--- src/rtl/serial_byte_feeder.sv ---
// Byte-to-serial feeder with a one-entry holding buffer and optional inter-frame gap.
// Define SERIAL_MSB_FIRST_EN to emit DIN[7] first instead of DIN[0].
module serial_byte_feeder #(
   parameter int   FRAME_GAP = 0,
   parameter logic IDLE_BIT  = 1'b0
) (
   input  logic       CLK,
   input  logic       RST_N,
   input  logic [7:0] DIN,
   input  logic       VALID,
   output logic       READY,
   output logic       SO,
   output logic       BUSY,
   output logic       FRAME_DONE
);

   typedef enum logic [1:0] {
      S_IDLE,
      S_SHIFT,
      S_GAP
   } state_t;

   localparam logic [3:0] GAP_LOAD =
      (FRAME_GAP > 0) ? 4'(FRAME_GAP - 1) : 4'd0;

   state_t     state, state_n;
   logic [7:0] sh, sh_n;
   logic [2:0] cnt, cnt_n;
   logic [7:0] hold_q, hold_n;
   logic       full, full_n;
   logic [3:0] gap_cnt, gap_n;
   logic       done_q, done_n;
   logic       accept;
   logic       slot;
   logic [7:0] sh_next;
   logic       sh_bit;

`ifdef SERIAL_MSB_FIRST_EN
   assign sh_next = {sh[6:0], 1'b0};
   assign sh_bit  = sh[7];
`else
   assign sh_next = {1'b0, sh[7:1]};
   assign sh_bit  = sh[0];
`endif

   assign READY      = !full;
   assign accept     = VALID && !full;
   assign SO         = (state == S_SHIFT) ? sh_bit : IDLE_BIT;
   assign BUSY       = (state != S_IDLE) || full;
   assign FRAME_DONE = done_q;

   always_comb begin
      state_n = state;
      sh_n    = sh;
      cnt_n   = cnt;
      hold_n  = hold_q;
      full_n  = full;
      gap_n   = gap_cnt;
      done_n  = 1'b0;
      slot    = 1'b0;
      unique case (state)
         S_IDLE: begin
            if (accept) begin
               sh_n    = DIN;
               cnt_n   = 3'd0;
               state_n = S_SHIFT;
            end
         end
         S_SHIFT: begin
            sh_n  = sh_next;
            cnt_n = cnt + 3'd1;
            if (cnt == 3'd7) begin
               done_n = 1'b1;
               if (FRAME_GAP > 0) begin
                  state_n = S_GAP;
                  gap_n   = GAP_LOAD;
               end else begin
                  slot = 1'b1;
               end
            end
            if (accept && !slot) begin
               hold_n = DIN;
               full_n = 1'b1;
            end
         end
         S_GAP: begin
            if (gap_cnt == 4'd0) slot = 1'b1;
            else gap_n = gap_cnt - 4'd1;
            if (accept && !slot) begin
               hold_n = DIN;
               full_n = 1'b1;
            end
         end
         default: state_n = S_IDLE;
      endcase
      // buffered byte has priority; READY is low then, so DIN cannot collide
      if (slot) begin
         cnt_n   = 3'd0;
         state_n = S_SHIFT;
         if (full) begin
            sh_n   = hold_q;
            full_n = 1'b0;
         end else if (accept) begin
            sh_n = DIN;
         end else begin
            state_n = S_IDLE;
         end
      end
   end

   always_ff @(posedge CLK or negedge RST_N) begin
      if (!RST_N) begin
         state   <= S_IDLE;
         sh      <= 8'd0;
         cnt     <= 3'd0;
         hold_q  <= 8'd0;
         full    <= 1'b0;
         gap_cnt <= 4'd0;
         done_q  <= 1'b0;
      end else begin
         state   <= state_n;
         sh      <= sh_n;
         cnt     <= cnt_n;
         hold_q  <= hold_n;
         full    <= full_n;
         gap_cnt <= gap_n;
         done_q  <= done_n;
      end
   end

endmodule

--- config.mk ---
export PLATFORM = asap7
export DESIGN_NAME = serial_byte_feeder
export DESIGN_NICKNAME = d
export VERILOG_FILES = /design/src/rtl/serial_byte_feeder.sv
export SDC_FILE = /design/constraint.sdc
export NUM_CORES = 1
export LEC_CHECK = 0
export ABC_AREA = 1
export ABC_CLOCK_PERIOD_IN_PS = 300
export BUFFER_PORTS_ARGS = -buffer_cell BUFx2_ASAP7_75t_R
export CAP_MARGIN = 30
export CORE_MARGIN = 1.2
export CORE_UTILIZATION = 53
export CORNER = WC
export DETAILED_ROUTE_END_ITERATION = 8
export PLACE_DENSITY = 0.77
export SLEW_MARGIN = 0
export SYNTH_ARGS = -nofsm -noshare
export SYNTH_HDL_FRONTEND = slang
export SYNTH_SLANG_ARGS = --single-unit
--- constraint.sdc ---
# times in ps, capacitances in fF
create_clock -name CLK -period 300 [get_ports CLK]
set_input_delay 15 -clock CLK [delete_from_list [all_inputs] [get_ports CLK]]
set_output_delay 15 -clock CLK [all_outputs]
set_load 2 [all_outputs]
# Word level (Yosys, flattened, before mapping)
# Index checks and enable logic that the tools add are counted.
# word_totals
elab_cells,62
register_bits,27
out_inout_bits,4
input_bits,11
# op_classes
bitwise,1
n_addsub,2
reduce_logical,17
muxes,28
eq_ne,7
# ops
cell,n
$mux W8,6
$pmux W8 S2,2
$mux W1,12
$mux W3,2
$pmux W3 S2,1
$reduce_and A2 Y1,3
$logic_not A4 Y1,1
$mux W2,2
$ne A2 B1 Y1 const B,2
$pmux W1 S2,2
$pmux W2 S2,1
$reduce_bool A2 Y1,2
$sub A4 B1 Y4 const B,1
$add A3 B1 Y3 const B,1
$eq A3 B3 Y1 const B,1
$logic_and A1 B1 Y1,3
$logic_not A1 Y1,3
$ne A3 B3 Y1 const B,1
$reduce_and A3 Y1,1
$reduce_bool A3 Y1,1
$eq A2 B1 Y1 const B,1
$eq A2 B2 Y1 const B,1
$logic_not A2 Y1,1
$ne A2 B2 Y1 const B,1
3 further kinds,3

# Depth between registers and ports, before layout
# Gate-level depths: netlist (run 1).
# depth
ltp_word,9
mapped_depth,7
ltp_nobuf,5

# Least setup slack after synthesis (run 1)
# Ideal clock, no wire load.
# synth_path
kind,register to register
start,reg cnt[0]
end,reg sh[4]
path_slack_ps,-18.2
stages_incl_launch_ff,6
period_less_slack_ps,318.2
path_buffers,1
setup_ps,38.5
required_time_ps,261.5
arrival_ps,279.7
cell_sequence,DFFASRHQNx1 NOR2x2 AOI21x1 BUFx3 AO21x2 OAI21x1
# synth_via
elab_chain_len,5
# synth_lines
item,line,source
start: declaration,28,"logic [2:0] cnt, cnt_n;"
start signal: assignment,123,cnt <= cnt_n;
$eq A3 B3 Y1,72,if (cnt == 3'd7) begin
$mux W1,72,
$mux W1,61,unique case (state)
$pmux W1 S2,61,
$mux W8,97,if (slot) begin
named net sh_n[4],27,"logic [7:0] sh, sh_n;"
end signal: assignment,122,sh <= sh_n;
end: declaration,27,
# The timed path passes the listed nets, and every way through them passes these cells. The select of a mux whose other input is x is not followed.
# A chain may end at the register's enable or synchronous reset.

# Worst setup path in the final report (run 1)
# layout_path
start,reg state[0]
end,reg cnt[2]
# layout_via
elab_chain_len,4
word_cells_on_any_way,9
classes_between,3 x eq/ne; 3 x mux; 3 x reduce/logical
# layout_lines
item,line,source
start: declaration,26,"state_t state, state_n;"
start signal: assignment,121,state <= state_n;
$eq A2 B2 Y1 / $eq A2 B1 Y1 (equally long branches),61,
$pmux W1 S2,61,
$ne A3 B3 Y1 (no line) / $reduce_bool A3 Y1 (equally long branches),n/a,
$reduce_and A2 Y1 (no line),n/a,
# Parallel ways exist; a longest one is shown, timed or not.

==> results of run 1 <==
final cells by class:
| cell class | instances | area (um^2) |
|---|---|---|
| Fill cell | 193 | 8.88 |
| Sequential cell | 22 | 8.34 |
| Timing Repair Buffer | 56 | 5.16 |
| Multi-Input combinational cell | 91 | 10.8 |
| Tap cell | 44 | 1.28 |
| Clock buffer | 4 | 0.394 |
| Tie cell | 22 | 0.962 |
| Inverter | 21 | 1.11 |
per-layer routing:
metal / wire [um] / track usage
M2: 129 / 0.134
M3: 205 / 0.147
M4: 28 / 0.0173
M5: 7 / 0.0169
M6: 0 / 0
M7: 0 / 0
worst max-delay path, cell delays in order, from the launching register on:
cell         delay [ps]
DFFASRHQNx1         106
BUFx6f               36
BUFx12f              26
BUFx3                27
AND2x4               37
AO21x1               29
AND2x2               28
cells in the final DEF (no fill, tap or decap), types with 2 or more instances in the layout:
cell and count:
AND3x1 4, NAND3x2 3, BUFx3 8, NOR2x2 4, BUFx12f 2, INVx1 17
NOR2x1 10, AOI21x1 6, BUFx2 41, AO21x1 4, NAND3x1 9, NAND2x1 15
AO21x2 2, DFFASRHQNx1 22, BUFx6f 8, AND2x4 2, NAND2x2 2, TIEHIx1 22
OAI21x1 23
logic make-up after synthesis:
group | synth area share
buffers and inverters | 0.104
DFF | 0.401
AOI/OAI and AO/OA | 0.203
other | 0.00210
and+or+nand+nor | 0.283
xor gates and xnor gates | 0.00771
worst paths after layout:
check,start,end,cells after the start
max in group asynchronous,RST_N,hold_q[4],3
min in group CLK,VALID,sh[7],4
hold reg to reg,hold_q[4],hold_q[4],1
setup reg to reg,state[0],cnt[2],6
setup / recovery,state[0],cnt[2],6
hold / removal,RST_N,full,3
flip-flops by register name, summed over array words and instances, names as in the netlist:
signal / cells
cnt: 3
full: 1
state: 1
hold_q: 8
sh: 8
FRAME_DONE: 1
power by group through the flow:
stage	sequential [mW]	clock, mW	combinational [mW]
floorplan	0.130	0	0.169
global placement	0.130	0	0.204
detailed placement	0.131	0	0.207
CTS	0.129	0.0382	0.233
global route	0.132	0.0401	0.255
finish	0.129	0.0385	0.241
repair_timing:
item	4_1_cts	5_1_grt
hold buffers	14	2
pin swaps	6	7
endpoints found under the setup margin	19	20
hold endpoints to repair	33	2
gates resized for setup	18	9
setup buffers	8	0
==> reports/results.tsv, run 1 <==
metric	value	unit
final setup margin	-17.7	ps
Mapped Cells	142	
die height	8.66	um
Logic pwr share	0.590	
Routed Antenna Nets	0	
Worst setup SP type	register	
vias in the first global route	1469	
hpwl dp	278	um
1st-iter DRT viols	10	
initial core utilization	0.564	
Max-Cap Viols	0	
Overall Global Routing Usage	0.0655	
critical path arrival	364	ps
status	finished, violations left	
share of cells above drive strength 1	0.375	
Area contributors post-synth	DFFASRHQNx1 40%, OAI21x1 13%, NAND3x1 8.5%, NAND2x1 6.7%, NOR2x1 5.0%	
GPL Wtd Cong	0.508	
power share of the clock group	0.094	
clock tree buffer depth	2	
Power Total	0.409	mW
final setup fails	19	
largest net degree at the start of global routing	23	
nets	228	
Port Buffers	14	
failing checks	hold timing, setup timing	
dpl ws	-7.23	ps
post-route insts no fill	260	
CP max FO	7	
CTS H-Tree Depth	1	
die area	75.0	um^2
Congestion Overflow GR	0	
DR vias	1430	
Final Hold Fails	12	
top cell type's share of synthesized area	0.401	
fin area	28.0	um^2
Worst VDD drop	4690	uV
core area	36.9	um^2
Fmax	3150	MHz
clock sinks	22	
Seq pwr share	0.316	
Avg Cell Area, Syn	0.146	um^2
critical path capture point type	register	
placed cells	232	
cell taking the most area after synthesis	DFFASRHQNx1	
CTS Buf Count	3	
fin crit period	318	ps
Synth warnings	1	
drt wl/cell	1.43	um
asr flop ratio synth	1.00	
DRT Pass-1 Iters	3	
Synth top cells by count	23 x OAI21x1, 22 x DFFASRHQNx1, 17 x INVx1, 16 x NAND2x1, 12 x NOR2x1	
row count	22	
num ports	15	
clk_skew	8.81	ps
final core utilization	0.759	
slew margin rel.	0.533	
switching power	0.172	mW
Syn-to-layout area delta	34.7	%
die width	8.66	um
first-pass GRT wire length	649	um
register area share after synthesis	0.401	
Post-Syn Area	20.8	um^2
Clk Latency, worst-skew pair	74	ps
cell with the most instances after synthesis	OAI21x1	
Root Driver	BUFx2	
CP required	346	ps
detailed-route wire length	371	um
CTS tree	built	
P_int	0.237	mW
hold_ws	-2.27	ps
Primary FF master, synth	DFFASRHQNx1	
Synth cell types	28	
P_leak	317	nW
clk slew on worst S/H paths	64	ps
RSZ-0062 raised after global routing	yes	
period utilisation layout	1.06	
Post-DP Area	24.6	um^2
PwrDens	14600	nW/um^2
CP Class	register to register	
pins over their slew limit	0	
switch share	0.420	
Worst-Margin Slew	150	ps
drc violations	0	
# diodes	0	
Hold Crit Class	primary input to asynchronous set/reset pin	
setup TNS	-186	ps
vias per cell	5.50	
reg2reg setup slack	-18	ps
#FFs+latches synth	22	
(Power assumes the default switching activity.)
==> inputs of run 2 (changes only) <==
--- a/config.mk
+++ b/config.mk
@@ -9,11 +9,12 @@
 export ABC_CLOCK_PERIOD_IN_PS = 300
 export BUFFER_PORTS_ARGS = -buffer_cell BUFx2_ASAP7_75t_R
 export CAP_MARGIN = 30
+export CORE_ASPECT_RATIO = 1.4
 export CORE_MARGIN = 1.2
 export CORE_UTILIZATION = 53
 export CORNER = WC
 export DETAILED_ROUTE_END_ITERATION = 8
-export PLACE_DENSITY = 0.77
+export PLACE_DENSITY = 0.86
 export SLEW_MARGIN = 0
 export SYNTH_ARGS = -nofsm -noshare
 export SYNTH_HDL_FRONTEND = slang
==> reports/results.tsv, run 2 (synthesis results as in run 1) <==
metric	value	unit	change
final setup margin	-10.6	ps	+7.07 ps
PwrDens	14300	nW/um^2	-2.0%
1st-iter DRT viols	12		+2
nets	226		-0.88%
Final Hold Fails	0		-12
# diodes	0		unchanged
DR vias	1452		+1.5%
drt wl/cell	1.46	um	+2.2%
wl on M2	121	um	-6.2%
Overall Global Routing Usage	0.0667		+0.00127
drc violations	0		unchanged
M4 Wirelength	29	um	+3.6%
critical path capture point type	register		
Max-Cap Viols	0		unchanged
commonest cells after routing, fill and taps aside	43 x BUFx2, 23 x OAI21x1, 22 x DFFASRHQNx1, 22 x TIEHIx1, 16 x INVx1		
die height	9.81	um	+13%
most common cell after layout, fill and taps aside	BUFx2		
pins over their slew limit	0		unchanged
slowest CP cell	DFFASRHQNx1		
CP Class	register to register		
Power Total	0.395	mW	-3.3%
Clk Latency, worst-skew pair	74	ps	about the same
failing checks	setup timing		
Worst setup SP type	register		
row count	26		+18%
RSZ-0062 raised after global routing	yes		
Congestion Overflow GR	0		unchanged
crit-path leading delay family	buffers and inverters		
core area	36.8	um^2	-0.32%
vias in the first global route	1449		-1.4%
share of cells above drive strength 1	0.374		-0.00117
Syn-to-layout area delta	32.9	%	
period utilisation layout	1.04		-0.0236
detailed-route wire length	388	um	+4.6%
Hold Crit Class	primary input to register		
largest registers	hold_q x8, sh x8, cnt x3		
initial core utilization	0.565		+0.00178
num ports	15		unchanged
power share of the clock group	0.079		-0.015
CTS tree	built		
Root Driver	BUFx2		
hpwl dp	287	um	+3.0%
Worst VDD drop	7190	uV	+53%
M3 Wirelength	229	um	+12%
CP max FO	6		-1
slew margin rel.	0.542		+0.00924
die width	7.69	um	-11%
CP required	371	ps	+24 ps
clk_skew	8.27	ps	-0.542 ps
final setup fails	14		-5
hold_ws	13.3	ps	+15.5 ps
Seq pwr share	0.328		+0.012
switch share	0.439		+0.0193
clock tree buffer depth	2		unchanged
clock sinks	22		unchanged
slowest stage delay, CP	100	ps	-7 ps
Worst-Margin Slew	147	ps	-2.96 ps
CTS Buf Count	3		unchanged
fillcell total	167		-13%
first-pass GRT wire length	656	um	+1.1%
WP buf/inv	3		unchanged
critical path arrival	381	ps	+17 ps
clk slew on worst S/H paths	63	ps	about the same
fin crit period	311	ps	-7.07 ps
crit-path cells	BUFx3 -> NAND2x2 -> INVx4 -> BUFx2 -> NAND3x2 -> OAI21x1		
P_int	0.221	mW	-6.6%
largest net degree at the start of global routing	23		unchanged
footprint of the multi-input gates	10.8	um^2	unchanged
vias per cell	5.46		-0.75%
CTS H-Tree Depth	1		unchanged
P_leak	292	nW	-8.0%
status	finished, violations left		
switching power	0.174	mW	+1.1%
Routed Antenna Nets	0		unchanged
Logic pwr share	0.593		+0.003
Port Buffers	14		unchanged
die area	75.5	um^2	+0.56%
GPL Wtd Cong	0.486		-4.5%
DRT Pass-1 Iters	2		-1
FF/Latch Area	8.34	um^2	unchanged
Fmax	3220	MHz	+2.3%
## run 2: stage by stage
stage	utilization	instances	TNS, ps	cell area (um^2)	setup slack, ps
5_1_grt	0.751	266	-270	27.6	-19.4
2_1_floorplan	-	163	-113	21.8	-10.4
3_3_place_gp	0.667	238	-46.1	24.5	-9.25
3_5_place_dp	0.667	238	-125	24.5	-17.2
6_report	0.751	266	-105	27.6	-10.6
4_1_cts	0.735	265	-75.8	27.0	-9.60
## run 2: worst register-to-register path, stage by stage, from the launching register on
cell	delay [ps]
DFFASRHQNx1	100
BUFx3	45
NAND2x2	38
INVx4	20
BUFx2	49
NAND3x2	35
OAI21x1	20
## run 2: layout make-up
| type | instances | share of cell area |
|---|---|---|
| tie | 22 | 0.0348 |
| clock inverter | 1 | 0.00264 |
| timing repair buffer | 54 | 0.169 |
| multi-input combinational | 91 | 0.389 |
| inverter | 21 | 0.0396 |
| sequential | 22 | 0.302 |
| tap | 52 | 0.0549 |
| clock buffer | 3 | 0.00792 |
## run 2: routing by layer
layer | GRT usage | vias to the layer above | part of all wire
M7 | 0 | - | 0
M6 | 0 | 0 | 0
M5 | 0.0169 | 0 | 0.021
M4 | 0.0182 | 8 | 0.075
M3 | 0.151 | 68 | 0.59
M2 | 0.133 | 804 | 0.31
M1 | - | 572 | -
## run 2: worst paths after layout
kind	to	start	cells past startpoint	slack, ps
worst max-delay path	hold_q[0]	full	6	-11
worst min-delay path	sh[6]	DIN[6]	5	13
worst max register to register	hold_q[0]	full	6	-11
worst min register to register	hold_q[1]	hold_q[1]	1	80
max in group asynchronous	hold_q[7]	RST_N	4	237
min in group asynchronous	cnt[1]	RST_N	4	19
## run 2: repair_timing
item	in CTS	in global routing
gates resized for setup	17	9
pin swaps	4	8
hold buffers	17	0
endpoints found under the setup margin	20	21
setup buffers	5	1
hold endpoints to repair	33	0
cloned	1	0
## run 2: power groups by stage
stage	Combinational (mW)	Clock, mW	Sequential, mW
final	0.235	0.0311	0.130
after floorplan	0.169	0	0.130
after CTS	0.223	0.0313	0.129
after global routing	0.247	0.0334	0.132
after detailed placement	0.199	0	0.133
after global placement	0.194	0	0.131
==> inputs of run 3 (changes only) <==
--- a/config.mk
+++ b/config.mk
@@ -15,6 +15,7 @@
 export CORNER = WC
 export DETAILED_ROUTE_END_ITERATION = 8
 export PLACE_DENSITY = 0.86
+export SKIP_CTS_REPAIR_TIMING = 1
 export SLEW_MARGIN = 0
 export SYNTH_ARGS = -nofsm -noshare
 export SYNTH_HDL_FRONTEND = slang
==> reports/results.tsv, run 3 (synthesis results as in run 1) <==
metric	value	unit	change
setup TNS	-357	ps	-252 ps
WP depth	5		-1
PwrDens	14200	nW/um^2	-0.50%
most common cell after layout, fill and taps aside	BUFx2		
nets	224		-0.88%
Fmax	3050	MHz	-5.1%
Power Total	0.385	mW	-2.6%
P_leak	280	nW	-3.9%
crit-path cells	BUFx2 -> INVx1 -> NOR2x1 -> NOR2x2 -> OAI21x1		
Reg2Reg Depth	5		-1
Logic pwr share	0.578		-0.015
initial core utilization	0.565		unchanged
vias in the first global route	1330		-8.2%
hold_ws	-2.24	ps	-15.5 ps
clock sinks	22		unchanged
switch share	0.437		-0.00243
power share of the clock group	0.081		+0.002
CP Class	register to register		
post-route insts no fill	264		-0.75%
crit-path leading delay family	flip-flops		
Hold Crit Class	primary input to asynchronous set/reset pin		
Setup crit start	full		
core area	36.8	um^2	unchanged
CTS Buf Count	3		unchanged
CTS H-Tree Depth	1		unchanged
hpwl dp	287	um	unchanged
Worst-Margin Slew	143	ps	-3.60 ps
Clk Latency, worst-skew pair	74	ps	about the same
status	finished, violations left		
RR Startpoint	full		
Port Buffers	14		unchanged
1st-iter DRT viols	17		+5
Overall Global Routing Usage	0.0606		-0.00615
die area	75.5	um^2	unchanged
pins over their slew limit	0		unchanged
slowest stage delay, CP	134	ps	+34 ps
DRT Pass-1 Iters	2		unchanged
failing checks	hold timing, setup timing		
largest net degree at the start of global routing	23		unchanged
RR Endpoint	sh[0]		
die height	9.81	um	unchanged
CP max FO	7		+1
row count	26		unchanged
Post-DP Area	24.5	um^2	unchanged
switching power	0.168	mW	-3.1%
clk slew on worst S/H paths	62	ps	about the same
fin crit period	327	ps	+16.7 ps
fillcell total	176		+5.4%
period utilisation layout	1.09		+0.0558
Routed Antenna Nets	0		unchanged
CP required	344	ps	-26 ps
Worst setup SP type	register		
Root Driver	BUFx2		
DR vias	1422		-2.1%
first-pass GRT wire length	599	um	-8.7%
vias per cell	5.39		-1.3%
Syn-to-layout area delta	30.1	%	
P_int	0.217	mW	-2.2%
num ports	15		unchanged
die width	7.69	um	unchanged
RSZ-0062 raised after global routing	yes		
Final Hold Fails	22		+22
reg2reg setup slack	-27	ps	-17 ps
Max-Cap Viols	0		unchanged
# diodes	0		unchanged
placed cells	238		unchanged
slowest CP cell	DFFASRHQNx1		
Seq pwr share	0.341		+0.013
clk_skew	7.77	ps	-0.496 ps
clock tree buffer depth	2		unchanged
fin area	27.0	um^2	-2.1%
final setup fails	22		+8
WP buf/inv	2		-1
CP endpoint	sh[0]		
drc violations	0		unchanged
Congestion Overflow GR	0		unchanged
dpl ws	-17.2	ps	unchanged
largest registers	hold_q x8, sh x8, cnt x3		
critical path capture point type	register		
critical path arrival	372	ps	-10 ps
detailed-route wire length	376	um	-3.1%
Worst VDD drop	6910	uV	-3.9%
commonest cells after routing, fill and taps aside	43 x BUFx2, 23 x OAI21x1, 22 x DFFASRHQNx1, 22 x TIEHIx1, 17 x INVx1		
CTS tree	built		
share of cells above drive strength 1	0.349		-0.0248
drt wl/cell	1.42	um	-2.4%
final setup margin	-27.4	ps	-16.7 ps
GPL Wtd Cong	0.486		unchanged
slew margin rel.	0.553		+0.0113
[run 3: cell types whose count changed in the layout (fill, tap and decap cells not counted)]
cell | previous run | this run
BUFx6f | 9 | 7
INVx1 | 16 | 17
INVx2 | 2 | 1
INVx4 | 1 | 2
INVx6 | 1 | 0
NAND2x1 | 14 | 15
NAND2x2 | 3 | 2
NAND3x1 | 9 | 10
NAND3x2 | 3 | 2
NOR2x1 | 11 | 12
NOR2x2 | 3 | 2
[run 3: routing by layer]
metal  vias to the layer above  wire length (um)  track usage
M7                           -                 0            0
M1                         569                 -            -
M4                           8                23       0.0177
M2                         785               125        0.126
M5                           0                 8       0.0169
M6                           0                 0            0
M3                          60               219        0.131
[run 3: final cells by class]
| class | count | area (um^2) | area share |
|---|---|---|---|
| multi-input combinational | 91 | 10.5 | 0.389 |
| sequential | 22 | 8.34 | 0.308 |
| timing repair buffer | 52 | 4.37 | 0.162 |
| tap | 52 | 1.52 | 0.0561 |
| inverter | 21 | 1.05 | 0.0388 |
| tie | 22 | 0.962 | 0.0356 |
| clock buffer | 3 | 0.219 | 0.00809 |
| clock inverter | 1 | 0.0729 | 0.00270 |
[run 3: how the worst min path moves through the flow]
stage / from / to / slack [ps]
6_report: RST_N / cnt[2] / -2
5_1_grt: RST_N / sh[5] / 3
4_1_cts: RST_N / cnt[1] / -47
3_5_place_dp: RST_N / sh[7] / 48
3_3_place_gp: RST_N / FRAME_DONE / 46
2_1_floorplan: RST_N / FRAME_DONE / -13
[run 3: worst register-to-register path: cells and delay by family, from the launching register on]
| family | cells | stage delay (ps) |
|---|---|---|
| AOI/OAI and AO/OA | 1 | 28 |
| buffers and inverters | 2 | 63 |
| DFF | 1 | 134 |
| and+or+nand+nor | 2 | 73 |
[run 3: power by group through the flow]
stage	logic [mW]	clock network (mW)	registers, mW
after CTS	0.200	0.0313	0.131
final	0.223	0.0312	0.131
after detailed placement	0.199	0	0.133
after floorplan	0.169	0	0.130
after global placement	0.194	0	0.131
after global routing	0.235	0.0330	0.134
[run 3: metrics by stage]
| stage | hold slack, ps | util |
|---|---|---|
| floorplan | -13.2 | - |
| global placement | 46.2 | 0.667 |
| detailed placement | 47.6 | 0.667 |
| CTS | -47.0 | 0.675 |
| global route | 3.47 | 0.736 |
| finish | -2.24 | 0.736 |
